### src/rtl/intrx.sv
// Interrupt controller: masks sticky event status, raises irq, then holds off re-arming for a programmable time.
// Build option INTRX_PULSE_EN: irq pulses once per IDLE->ASSERT entry instead of following the ASSERT level.
module intrx #(
    parameter int WIDTH  = 8,
    parameter int HOLD_W = 8
) (
    input  logic             clk,
    input  logic             rst_n,
    input  logic [WIDTH-1:0] stky,
    input  logic             upen,
    input  logic             upws,
    input  logic             uprs,
    input  logic [1:0]       upa,
    input  logic [WIDTH-1:0] updi,
    output logic [WIDTH-1:0] updo,
    output logic             upack,
    output logic             irq
);

    typedef enum logic [1:0] {
        IDLE   = 2'd0,
        ASSERT = 2'd1,
        HOLD   = 2'd2
    } state_t;

    localparam logic [HOLD_W-1:0] HOLD_ONE = HOLD_W'(1);

    state_t            state;
    state_t            state_nxt;
    logic [HOLD_W-1:0] cnt;
    logic [HOLD_W-1:0] cnt_nxt;
    logic [HOLD_W-1:0] holdoff;
    logic [WIDTH-1:0]  mask;
    logic [WIDTH-1:0]  pend;
    logic [WIDTH-1:0]  hold_ext;
    logic [WIDTH-1:0]  rd_val;
    logic              wr_en;
    logic              rd_en;

    assign wr_en = upen & upws;
    assign rd_en = upen & uprs;
    // Registered mask: a same-cycle mask write only affects pend from the next cycle.
    assign pend  = stky & mask;

    always_comb begin
        hold_ext               = '0;
        hold_ext[HOLD_W-1:0]   = holdoff;
    end

    always_comb begin
        rd_val = '0;
        case (upa)
            2'd0:    rd_val = mask;
            2'd1:    rd_val = hold_ext;
            2'd2:    rd_val = pend;
            default: rd_val = '0;
        endcase
    end

    always_comb begin
        state_nxt = state;
        cnt_nxt   = cnt;
        case (state)
            IDLE: begin
                if (|pend) state_nxt = ASSERT;
            end
            ASSERT: begin
                if (!(|pend)) begin
                    if (holdoff == '0) begin
                        state_nxt = IDLE;
                    end else begin
                        state_nxt = HOLD;
                        cnt_nxt   = holdoff;
                    end
                end
            end
            HOLD: begin
                // pend is deliberately ignored until the holdoff count expires.
                cnt_nxt = cnt - HOLD_ONE;
                if (cnt == HOLD_ONE) state_nxt = IDLE;
            end
            default: state_nxt = IDLE;
        endcase
    end

`ifdef INTRX_PULSE_EN
    logic enter_p;

    always_ff @(posedge clk or negedge rst_n) begin
        if (!rst_n) begin
            enter_p <= 1'b0;
            irq     <= 1'b0;
        end else begin
            enter_p <= (state == IDLE) && (state_nxt == ASSERT);
            irq     <= enter_p;
        end
    end
`else
    always_ff @(posedge clk or negedge rst_n) begin
        if (!rst_n) irq <= 1'b0;
        else        irq <= (state == ASSERT);
    end
`endif

    always_ff @(posedge clk or negedge rst_n) begin
        if (!rst_n) begin
            state   <= IDLE;
            cnt     <= '0;
            mask    <= '0;
            holdoff <= '0;
            updo    <= '0;
            upack   <= 1'b0;
        end else begin
            state <= state_nxt;
            cnt   <= cnt_nxt;
            if (wr_en) begin
                case (upa)
                    2'd0:    mask    <= updi;
                    2'd1:    holdoff <= updi[HOLD_W-1:0];
                    default: ;
                endcase
            end
            upack <= wr_en | rd_en;
            updo  <= rd_en ? rd_val : '0;
        end
    end

endmodule

### config.mk
export PLATFORM = ihp-sg13g2
export DESIGN_NAME = intrx
export DESIGN_NICKNAME = d
export VERILOG_FILES = /design/src/rtl/intrx.sv
export SDC_FILE = /design/constraint.sdc
export NUM_CORES = 1
export LEC_CHECK = 0
export BUFFER_PORTS_ARGS = -buffer_cell sg13g2_buf_4
export CAP_MARGIN = 20
export CORE_MARGIN = 22
export CORE_UTILIZATION = 50
export DETAILED_ROUTE_END_ITERATION = 10
export GPL_ROUTABILITY_DRIVEN = 0
export GPL_TIMING_DRIVEN = 0
export PLACE_DENSITY = 0.85
export SLEW_MARGIN = 20
export SYNTH_ARGS = -nofsm -noshare
export SYNTH_HDL_FRONTEND = slang
export SYNTH_SLANG_ARGS = --single-unit
### constraint.sdc
create_clock -name clk -period 1.2 [get_ports clk]
set_input_delay 0.12 -clock clk [delete_from_list [all_inputs] [get_ports clk]]
set_output_delay 0.12 -clock clk [all_outputs]
set_load 0.01 [all_outputs]
==> results.ini, run 1 <==
[timing]
fin_skew_ns = 0.005277
tns_ns = 0
period_share_pct = 90.17
worst_slew_pin_slew_ns = 0.2983
maxClockFrequency_ghz = 0.9241
drv_slew = 0
slew_headroom_pct = 88.10
finalSetupViolations = 0
period_needed_ns = 1.082
fin_ws_ns = 0.1179
grt_setup_unrepaired = false
finalHoldViolCount = 0
drv_fanout = 0

[grt]
grt_max_degree = 9
gr-total-overflow = 0
grt_use_total_pct = 5.782
grt_pass1_wl_mm = 9.676
antenna_found_initial = 0
grt_pass1_vias = 1433

[status]
status = complete, no violations

[floorplan]
die_area_um2 = 15350
die-height_um = 123.9
rows = 20
initial_utilization_pct = 52.98
core_region_area_um2 = 6024
tapCellCount = 0
fp.dieW_um = 123.9
io_pins = 33

[worst_setup_path]
crit_path_end_kind = flip-flop
start_kind = flip-flop
rr_worst_depth = 6
cp.required_ns = 1.29
path_class = reg -> reg
path_max_fanout = 8
arrival_ns = 1.17

[synthesis]
synth-seq-area-share_pct = 55.27
ys_warn_count = 1
synth.avg_cell_area_um2 = 19.58
netlist_area_um2 = 3192
ys.flop_type = dfrbpq_1
synth_top_cell_by_area = dfrbpq_1
synth_nets = 186
syn_inst = 163
synth_top_area_share_pct = 55.27
post_synth_main_area_contributors = dfrbpq_1, mux2_1, a22oi_1, nand2b_1, nor3_1
yosys_register_bits = 36
yosysUniqueCellTypes = 28

[cells_and_area]
multi_input_area_um2 = 1332
drive_above_1_share_pct = 24.07
fillers = 286
area.growth.synth_to_final_pct = 20.75
regArea_um2 = 1764
nets = 237
diodes = 0

[job]
max_cap_viol_count = 0

[clocking]
clock-sinks = 36
cts_setup_buffers = 0
cts_made_buffers = 9
clock_path_buffers = 2
clk_latency_ns = 0.22
cts_tree = built
cts-root-buf = buf_4
clk_pin_slew_ns = 0.04
htreeDepth = 3

[routing]
wl_per_cell_um = 28.19
drt-initial-drc-count = 86
drt_wl_total_mm = 6.090
ant_nets = 0
drtPass1Iterations = 4
drc = 0
num_vias = 1458
vias_per_cell = 6.750

[placed_design]
pre_cts_ws_ns = 0.07385
hpwl_mm = 4.893
numPortBuffers = 30

[pwr]
vdd_drop_max_v = 0.006894
cellPowerDensity_nw_per_um2 = 897.6
p_leak_nw = 163.1

[hold_path]
hold_path.class = in -> reg
holdPathStages = 3

-- worst max-delay path, stage by stage, from the launching register on --
cell      delay (ns)
dfrbpq_1        0.21
a22oi_1         0.13
and4_1          0.18
buf_4           0.10
buf_2           0.12
a221oi_1        0.10
nor3_1          0.11
-- routing by layer --
layer   wire [µm]  global-route usage, %  vias up  share of wire (%)
Metal1          -                      -      726                  -
Metal2       3325                  16.17      669                 55
Metal3       2466                  8.011       63                 40
Metal4        298                      0        0                4.9
Metal5          0                      0        -                  0
-- timing repair --
action	4_1_cts	5_1_grt
gates resized for setup	0	1
endpoints found under the setup margin	0	2
hold buffers	0	0
-- cells by family after synthesis --
logic type | synth area share, %
xor+xnor | 0.9098
simple gates | 21.27
buf+inv | 3.014
compound gates | 10.44
flops | 55.27
mux | 9.098
-- flip-flops by register name, indices dropped and copies added, names as in the netlist --
| name | flops |
|---|---|
| cnt | 8 |
| hold_ext | 8 |
| irq | 1 |
| mask | 8 |
| state | 2 |
| upack | 1 |
| updo | 8 |
-- power by group --
group          switching [mW]  total (mW)  internal (mW)
Combinational           0.356       0.711          0.355
Clock                   0.263       0.548          0.284
Sequential              0.188        2.20           2.01
Total                   0.807        3.46           2.65
-- final cells by class --
class | instances | area share (%)
Clock buffer | 9 | 3.390
Clock inverter | 4 | 0.5650
Inverter | 5 | 0.7062
Buffer | 3 | 1.789
Sequential cell | 36 | 45.76
Multi-Input combinational cell | 119 | 34.56
Timing Repair Buffer | 40 | 13.23
-- synth_stat cells (all sizes together), types with 2 or more instances --
library cell   n
xor2           2
a21oi          5
nand3          2
inv            5
a221oi         2
nor3           9
and2           7
nor2          15
nand4          2
mux2          16
a21o           2
nand2b        12
and3           3
a22oi         15
buf            3
o21ai          7
nor4           5
nor2b          8
dfrbpq        36
nand2          5
-- worst paths after layout --
kind,end,from,slack (ns)
worst max-delay path,cnt[6],mask[4],0.12
worst min-delay path,upack,upen,0.06
worst max register to register,cnt[6],mask[4],0.12
worst min register to register,state[0],state[1],0.30
max in group asynchronous,hold_ext[3],rst_n,0.51
min in group asynchronous,state[1],rst_n,0.24
-- stage by stage --
stage                     hold WS [ns]  std cells  cell area (µm²)  power (mW)  util [%]
after detailed placement        0.2763        203             3700       2.910     61.42
after global routing           0.04069        216             3854       3.603     63.98
after floorplan                 0.2046        163             3192       2.645         -
after global placement          0.2611        193             3627       2.849     60.21
final                          0.05810        216             3854       3.459     63.98
after CTS                      0.05011        216             3852       3.465     63.95
-- cell usage in the layout, fill, tap and decap left out, types with 7 or more instances in the layout --
cell type	n
nand2b_1	12
inv_1	9
dfrbpq_1	36
buf_1	9
nor3_1	9
and2_1	7
o21ai_1	7
a22oi_1	15
buf_4	40
nor2b_1	8
mux2_1	16
nor2_1	11
Note: power is estimated with default switching activity, not from simulation.
==> inputs of run 2 (changes only) <==
--- a/config.mk
+++ b/config.mk
@@ -12,7 +12,8 @@
 export DETAILED_ROUTE_END_ITERATION = 10
 export GPL_ROUTABILITY_DRIVEN = 0
 export GPL_TIMING_DRIVEN = 0
-export PLACE_DENSITY = 0.85
+export PLACE_DENSITY = 0.78
+export RECOVER_POWER = 50
 export SLEW_MARGIN = 20
 export SYNTH_ARGS = -nofsm -noshare
 export SYNTH_HDL_FRONTEND = slang
==> constraint.sdc (replaced) <==
create_clock -name clk -period 0.95 [get_ports clk]
set_input_delay 0.095 -clock clk [delete_from_list [all_inputs] [get_ports clk]]
set_output_delay 0.095 -clock clk [all_outputs]
set_load 0.01 [all_outputs]
==> results.ini, run 2 (same netlist as run 1, synthesis figures left out) <==
[cells_and_area]
final_area_um2 = 3935  ; was 3854 µm²
nets = 247  ; was 237
stdcell_count = 226  ; was 216
utilization_pct = 65.33  ; was 63.98%
area.growth.synth_to_final_pct = 23.31  ; was 20.75%
drive_above_1_share_pct = 23.01  ; was 24.07%
diodes = 0  ; unchanged
final_common_cell = buf_4  ; unchanged
final_cell_mix = buf_4, dfrbpq_1, buf_1  ; was buf_4, dfrbpq_1, mux2_1

[timing]
worst_slew_pin_slew_ns = 0.3064  ; was 0.2983 ns
grt_setup_unrepaired = true  ; was false
drv_slew = 0  ; unchanged
period_share_pct = 102.6  ; was 90.17%
fin_ws_ns = -0.02502  ; was 0.1179 ns
period_needed_ns = 0.9750  ; was 1.082 ns
maxClockFrequency_ghz = 1.026  ; was 0.9241 GHz
tns_ns = -0.02924  ; was 0 ns
finalHoldViolCount = 0  ; unchanged
slew_headroom_pct = 87.78  ; was 88.10%
fin_skew_ns = 0.006704  ; was 0.005277 ns
drv_fanout = 0  ; unchanged
holdWs_ns = 0.03545  ; was 0.05810 ns
finalSetupViolations = 2  ; was 0

[routing]
ant_nets = 0  ; unchanged
wl_metal4_um = 361  ; was 298 µm
wl_per_cell_um = 26.78  ; was 28.19 µm
drtPass1Iterations = 4  ; unchanged
drt-initial-drc-count = 71  ; was 86
num_vias = 1453  ; was 1458
drc = 0  ; unchanged
vias_per_cell = 6.429  ; was 6.750
wl_metal2_mm = 3.040  ; was 3.325 mm
drt_wl_total_mm = 6.052  ; was 6.090 mm
wl_metal3_mm = 2.650  ; was 2.466 mm

[status]
violations = setup timing
status = finished, violations left  ; was complete, no violations

[pwr]
vdd_drop_max_v = 0.01078  ; was 0.006894 V
p_leak_nw = 155.1  ; was 163.1 nW
p_total_mw = 4.448  ; was 3.459 mW
cellPowerDensity_nw_per_um2 = 1130  ; was 897.6 nW/µm²

[worst_setup_path]
cp.required_ns = 1.04  ; was 1.29 ns
r2r_slack_ns = -0.03  ; was 0.12 ns
arrival_ns = 1.06  ; was 1.17 ns
rr_worst_depth = 5  ; was 6
path_max_fanout = 7  ; was 8
r2r-start = mask[6]  ; was mask[4]
start_kind = flip-flop  ; unchanged
path_class = reg -> reg  ; unchanged
crit_path_end_kind = flip-flop  ; unchanged
r2r_end = cnt[6]  ; unchanged

[floorplan]
initial_utilization_pct = 52.98  ; unchanged
die_area_um2 = 15350  ; unchanged
io_pins = 33  ; unchanged
die-height_um = 123.9  ; unchanged
fp.dieW_um = 123.9  ; unchanged
tapCellCount = 0  ; unchanged
core_region_area_um2 = 6024  ; unchanged
rows = 20  ; unchanged

[hold_path]
timing.hold.worst.start = upen  ; unchanged
hold_path.class = in -> reg  ; unchanged
holdPathStages = 3  ; unchanged
min_to = upack  ; unchanged

[placed_design]
hpwl_mm = 4.725  ; was 4.893 mm
dp.cells = 201  ; was 203
pre_cts_ws_ns = -0.1911  ; was 0.07385 ns
numPortBuffers = 30  ; unchanged
place_area_um2 = 3685  ; was 3700 µm²

[grt]
antenna_found_initial = 0  ; unchanged
gr-total-overflow = 0  ; unchanged
grt_pass1_vias = 1481  ; was 1433
grt_use_total_pct = 5.736  ; was 5.782%
grt_max_degree = 9  ; unchanged
grt_pass1_wl_mm = 9.626  ; was 9.676 mm

[clocking]
cts-hold-fix-buffers = 0  ; unchanged
clk_latency_ns = 0.22  ; about the same
clk_pin_slew_ns = 0.04  ; about the same
clock_path_buffers = 2  ; unchanged
cts_made_buffers = 9  ; unchanged
cts-root-buf = buf_4  ; unchanged
cts_tree = built  ; unchanged
clock-sinks = 36  ; unchanged
htreeDepth = 3  ; unchanged

[job]
max_cap_viol_count = 0  ; unchanged

run 2: changes by cell type in the layout (fill, tap and decap cells not counted), moves of 2 or more:
cell	delta
dlygate4sd2_1	+6
dfrbpq_1	-9
buf_4	-12
buf_2	-2
buf_1	+17
dfrbpq_2	+9
run 2: worst max path at each step:
stage,startpoint,end,slack [ns],cells past startpoint
3_5_place_dp,mask[4],cnt[6],-0.19,6
6_report,mask[6],cnt[6],-0.03,5
2_1_floorplan,hold_ext[2],cnt[5],0.09,4
4_1_cts,mask[2],cnt[6],-0.03,5
3_3_place_gp,mask[4],cnt[7],-0.03,4
5_1_grt,mask[5],cnt[6],-0.08,5
run 2: final cells by class:
class                   instances  area [µm²]
plain buffers                   2       52.62
clock buffers                   9       130.6
clock inverters                 4       21.77
fillers                       300        2088
inverters                       5       27.22
multi-input cells             119        1355
flip-flops and latches         36        1780
repair buffers                 51       567.9
run 2: routing by layer:
metal	up-vias	GRT usage, %	share of wire, %
Metal1	743	-	-
Metal3	59	8.675	44
Metal2	651	15.08	50
Metal4	0	0	6.0
Metal5	-	0	0
run 2: timing repair:
action | in CTS | in global routing
resized for setup | 10 | 7
gates cloned | 0 | 0
pin swaps | 7 | 14
setup buffers | 2 | 12
setup endpoints to repair | 9 | 8
run 2: critical path: stages, from the launching register on:
cell,delay [ns]
dfrbpq_2,0.19
a22oi_1,0.11
and4_2,0.24
buf_8,0.09
a221oi_1,0.08
nor3_1,0.12
run 2: power breakdown:
part	total (mW)	internal [mW]	switching (mW)
Clock	0.698	0.359	0.339
Sequential	2.81	2.56	0.246
Combinational	0.940	0.486	0.454
Total	4.45	3.41	1.04
==> inputs of run 3 (changes only) <==
--- a/config.mk
+++ b/config.mk
@@ -14,6 +14,7 @@
 export GPL_TIMING_DRIVEN = 0
 export PLACE_DENSITY = 0.78
 export RECOVER_POWER = 50
+export SETUP_SLACK_MARGIN = 0.3
 export SLEW_MARGIN = 20
 export SYNTH_ARGS = -nofsm -noshare
 export SYNTH_HDL_FRONTEND = slang
==> constraint.sdc (replaced) <==
create_clock -name clk -period 0.95 [get_ports clk]
set_input_delay 0.095 -clock clk [delete_from_list [all_inputs] [get_ports clk]]
set_output_delay 0.095 -clock clk [all_outputs]
set_load 0.1 [all_outputs]
==> results.ini, run 3 (same netlist as run 1, synthesis figures left out) <==
[timing]
grt_setup_unrepaired = true  ; unchanged
worst_slew_pin_slew_ns = 0.3411  ; was 0.3064 ns
finalSetupViolations = 9  ; was 2
period_needed_ns = 1.068  ; was 0.9750 ns
fin_ws_ns = -0.1178  ; was -0.02502 ns
period_share_pct = 112.4  ; was 102.6%
maxClockFrequency_ghz = 0.9365  ; was 1.026 GHz
drv_fanout = 0  ; unchanged
fin_skew_ns = 0.005597  ; was 0.006704 ns
finalHoldViolCount = 0  ; unchanged
drv_slew = 0  ; unchanged
slew_headroom_pct = 86.39  ; was 87.78%

[routing]
drtPass1Iterations = 4  ; unchanged
drt_wl_total_mm = 6.268  ; was 6.052 mm
drc = 0  ; unchanged
ant_nets = 0  ; unchanged
wl_per_cell_um = 27.02  ; was 26.78 µm
drt-initial-drc-count = 73  ; was 71
num_vias = 1480  ; was 1453
vias_per_cell = 6.379  ; was 6.429

[worst_setup_path]
r2r_slack_ns = -0.12  ; was -0.03 ns
r2r-start = mask[2]  ; was mask[6]
crit_chain = a22oi_1 -> and4_1 -> buf_8 -> buf_16 -> a221oi_1 -> nor3_1  ; was a22oi_1 -> and4_2 -> buf_8 -> a221oi_1 -> nor3_1
critPathMaxStageDelay_ns = 0.23  ; was 0.24 ns
arrival_ns = 1.15  ; was 1.06 ns
critPathSlowestCell = and4_1  ; was and4_2
crit_path_end_kind = flip-flop  ; unchanged
path_max_fanout = 6  ; was 7
path_class = reg -> reg  ; unchanged
rr_worst_depth = 6  ; was 5
cp.required_ns = 1.03  ; was 1.04 ns
r2r_end = cnt[6]  ; unchanged
start_kind = flip-flop  ; unchanged

[clocking]
cts_tree = built  ; unchanged
clk_pin_slew_ns = 0.04  ; about the same
clk_latency_ns = 0.22  ; about the same
cts-hold-fix-buffers = 0  ; unchanged
cts_made_buffers = 9  ; unchanged
htreeDepth = 3  ; unchanged
clock-sinks = 36  ; unchanged
cts-root-buf = buf_4  ; unchanged
clock_path_buffers = 2  ; unchanged

[hold_path]
hold_path.class = in -> reg  ; unchanged
min_to = upack  ; unchanged
timing.hold.worst.start = upen  ; unchanged
holdPathStages = 3  ; unchanged

[cells_and_area]
nets = 253  ; was 247
fillers = 259  ; was 300
area.growth.synth_to_final_pct = 36.44  ; was 23.31%
final_cell_mix = buf_4, dfrbpq_1, buf_1  ; unchanged
stdcell_count = 232  ; was 226
final_common_cell = buf_4  ; unchanged
diodes = 0  ; unchanged
drive_above_1_share_pct = 34.05  ; was 23.01%

[floorplan]
initial_utilization_pct = 52.98  ; unchanged
rows = 20  ; unchanged
die_area_um2 = 15350  ; unchanged
io_pins = 33  ; unchanged
die-height_um = 123.9  ; unchanged
fp.dieW_um = 123.9  ; unchanged
core_region_area_um2 = 6024  ; unchanged
tapCellCount = 0  ; unchanged

[pwr]
p_sw_share_pct = 25.39  ; was 23.35%
vdd_drop_max_v = 0.01047  ; was 0.01078 V
pwr-share-clk_pct = 14.7  ; was 15.7%
power.internal_mw = 3.527  ; was 3.409 mW
cellPowerDensity_nw_per_um2 = 1086  ; was 1130 nW/µm²
seq_power_share_pct = 59.3  ; was 63.2%
p_total_mw = 4.728  ; was 4.448 mW
power.switching_mw = 1.201  ; was 1.039 mW
p_leak_nw = 144.4  ; was 155.1 nW
pwr-share-comb_pct = 26.0  ; was 21.1%

[grt]
grt_pass1_wl_mm = 10.04  ; was 9.626 mm
grt_max_degree = 9  ; unchanged
grt_pass1_vias = 1550  ; was 1481
gr-total-overflow = 0  ; unchanged
antenna_found_initial = 0  ; unchanged
grt_use_total_pct = 5.887  ; was 5.736%

[placed_design]
hpwl_mm = 4.779  ; was 4.725 mm
dp.cells = 202  ; was 201
numPortBuffers = 30  ; unchanged

[job]
max_cap_viol_count = 0  ; unchanged

[status]
violations = setup timing  ; unchanged
status = finished, violations left  ; unchanged

-- run 3: changes by cell type in the layout (fill, tap and decap cells not counted), sizes merged --
| cell | change |
|---|---|
| dlygate4sd2 | -4 |
| buf | +10 |
-- run 3: metal layers --
layer / up-vias / wire (µm) / global-route usage [%]
Metal1: 753 / - / -
Metal2: 685 / 3299 / 15.63
Metal3: 42 / 2719 / 8.789
Metal4: 0 / 249 / 0
Metal5: - / 0 / 0
-- run 3: worst max-delay path by stage --
stage,start,end,slack (ns),cells after the start
detailed placement,mask[0],cnt[6],-0.21,6
global route,mask[2],cnt[6],-0.15,6
global placement,mask[4],state[1],-0.02,4
CTS,mask[2],cnt[6],-0.08,6
floorplan,mask[2],cnt[6],0.13,5
finish,mask[2],cnt[6],-0.12,6
-- run 3: through the flow --
stage | hold slack [ns] | util, % | setup WS, ns | TNS, ns | cell area (µm²)
after detailed placement | 0.2640 | 61.66 | -0.2084 | -3.077 | 3714
after CTS | 0.02725 | 69.22 | -0.08176 | -0.2284 | 4169
after global routing | 0.02236 | 72.29 | -0.1541 | -1.136 | 4355
after floorplan | 0.1796 | - | 0.1281 | 0 | 3213
final | 0.04124 | 72.29 | -0.1178 | -0.7085 | 4355
after global placement | 0.2573 | 60.57 | -0.01518 | -0.03050 | 3649
-- run 3: power groups by stage --
| stage | logic, mW | registers [mW] | clock network (mW) |
|---|---|---|---|
| finish | 1.23 | 2.80 | 0.695 |
| global route | 1.32 | 2.84 | 0.783 |
| CTS | 1.14 | 2.79 | 0.717 |
| detailed placement | 1.01 | 2.80 | 0 |
| global placement | 0.973 | 2.79 | 0 |
| floorplan | 0.622 | 2.86 | 0 |
-- run 3: what timing repair did --
action | CTS | global route
gates cloned | 0 | 0
setup endpoints to repair | 45 | 42
resized for setup | 26 | 23
setup buffers | 11 | 6
pin swaps | 9 | 6
-- run 3: final cells by class --
cell class | instances | area [µm²] | share of cell area, %
Sequential cell | 36 | 1784 | 40.96
Multi-Input combinational cell | 119 | 1388 | 31.88
Timing Repair Buffer | 56 | 921.7 | 21.17
Clock buffer | 9 | 130.6 | 3.000
Buffer | 3 | 78.02 | 1.792
Inverter | 5 | 30.84 | 0.7083
Clock inverter | 4 | 21.77 | 0.5000
-- run 3: worst max-delay path, delay by kind of cell (launching register included) --
kind / cells / cell delay [ns]
and+or+nand+nor: 2 / 0.36
buffers and inverters: 2 / 0.16
DFF: 1 / 0.19
AOI/OAI and AO/OA: 2 / 0.22
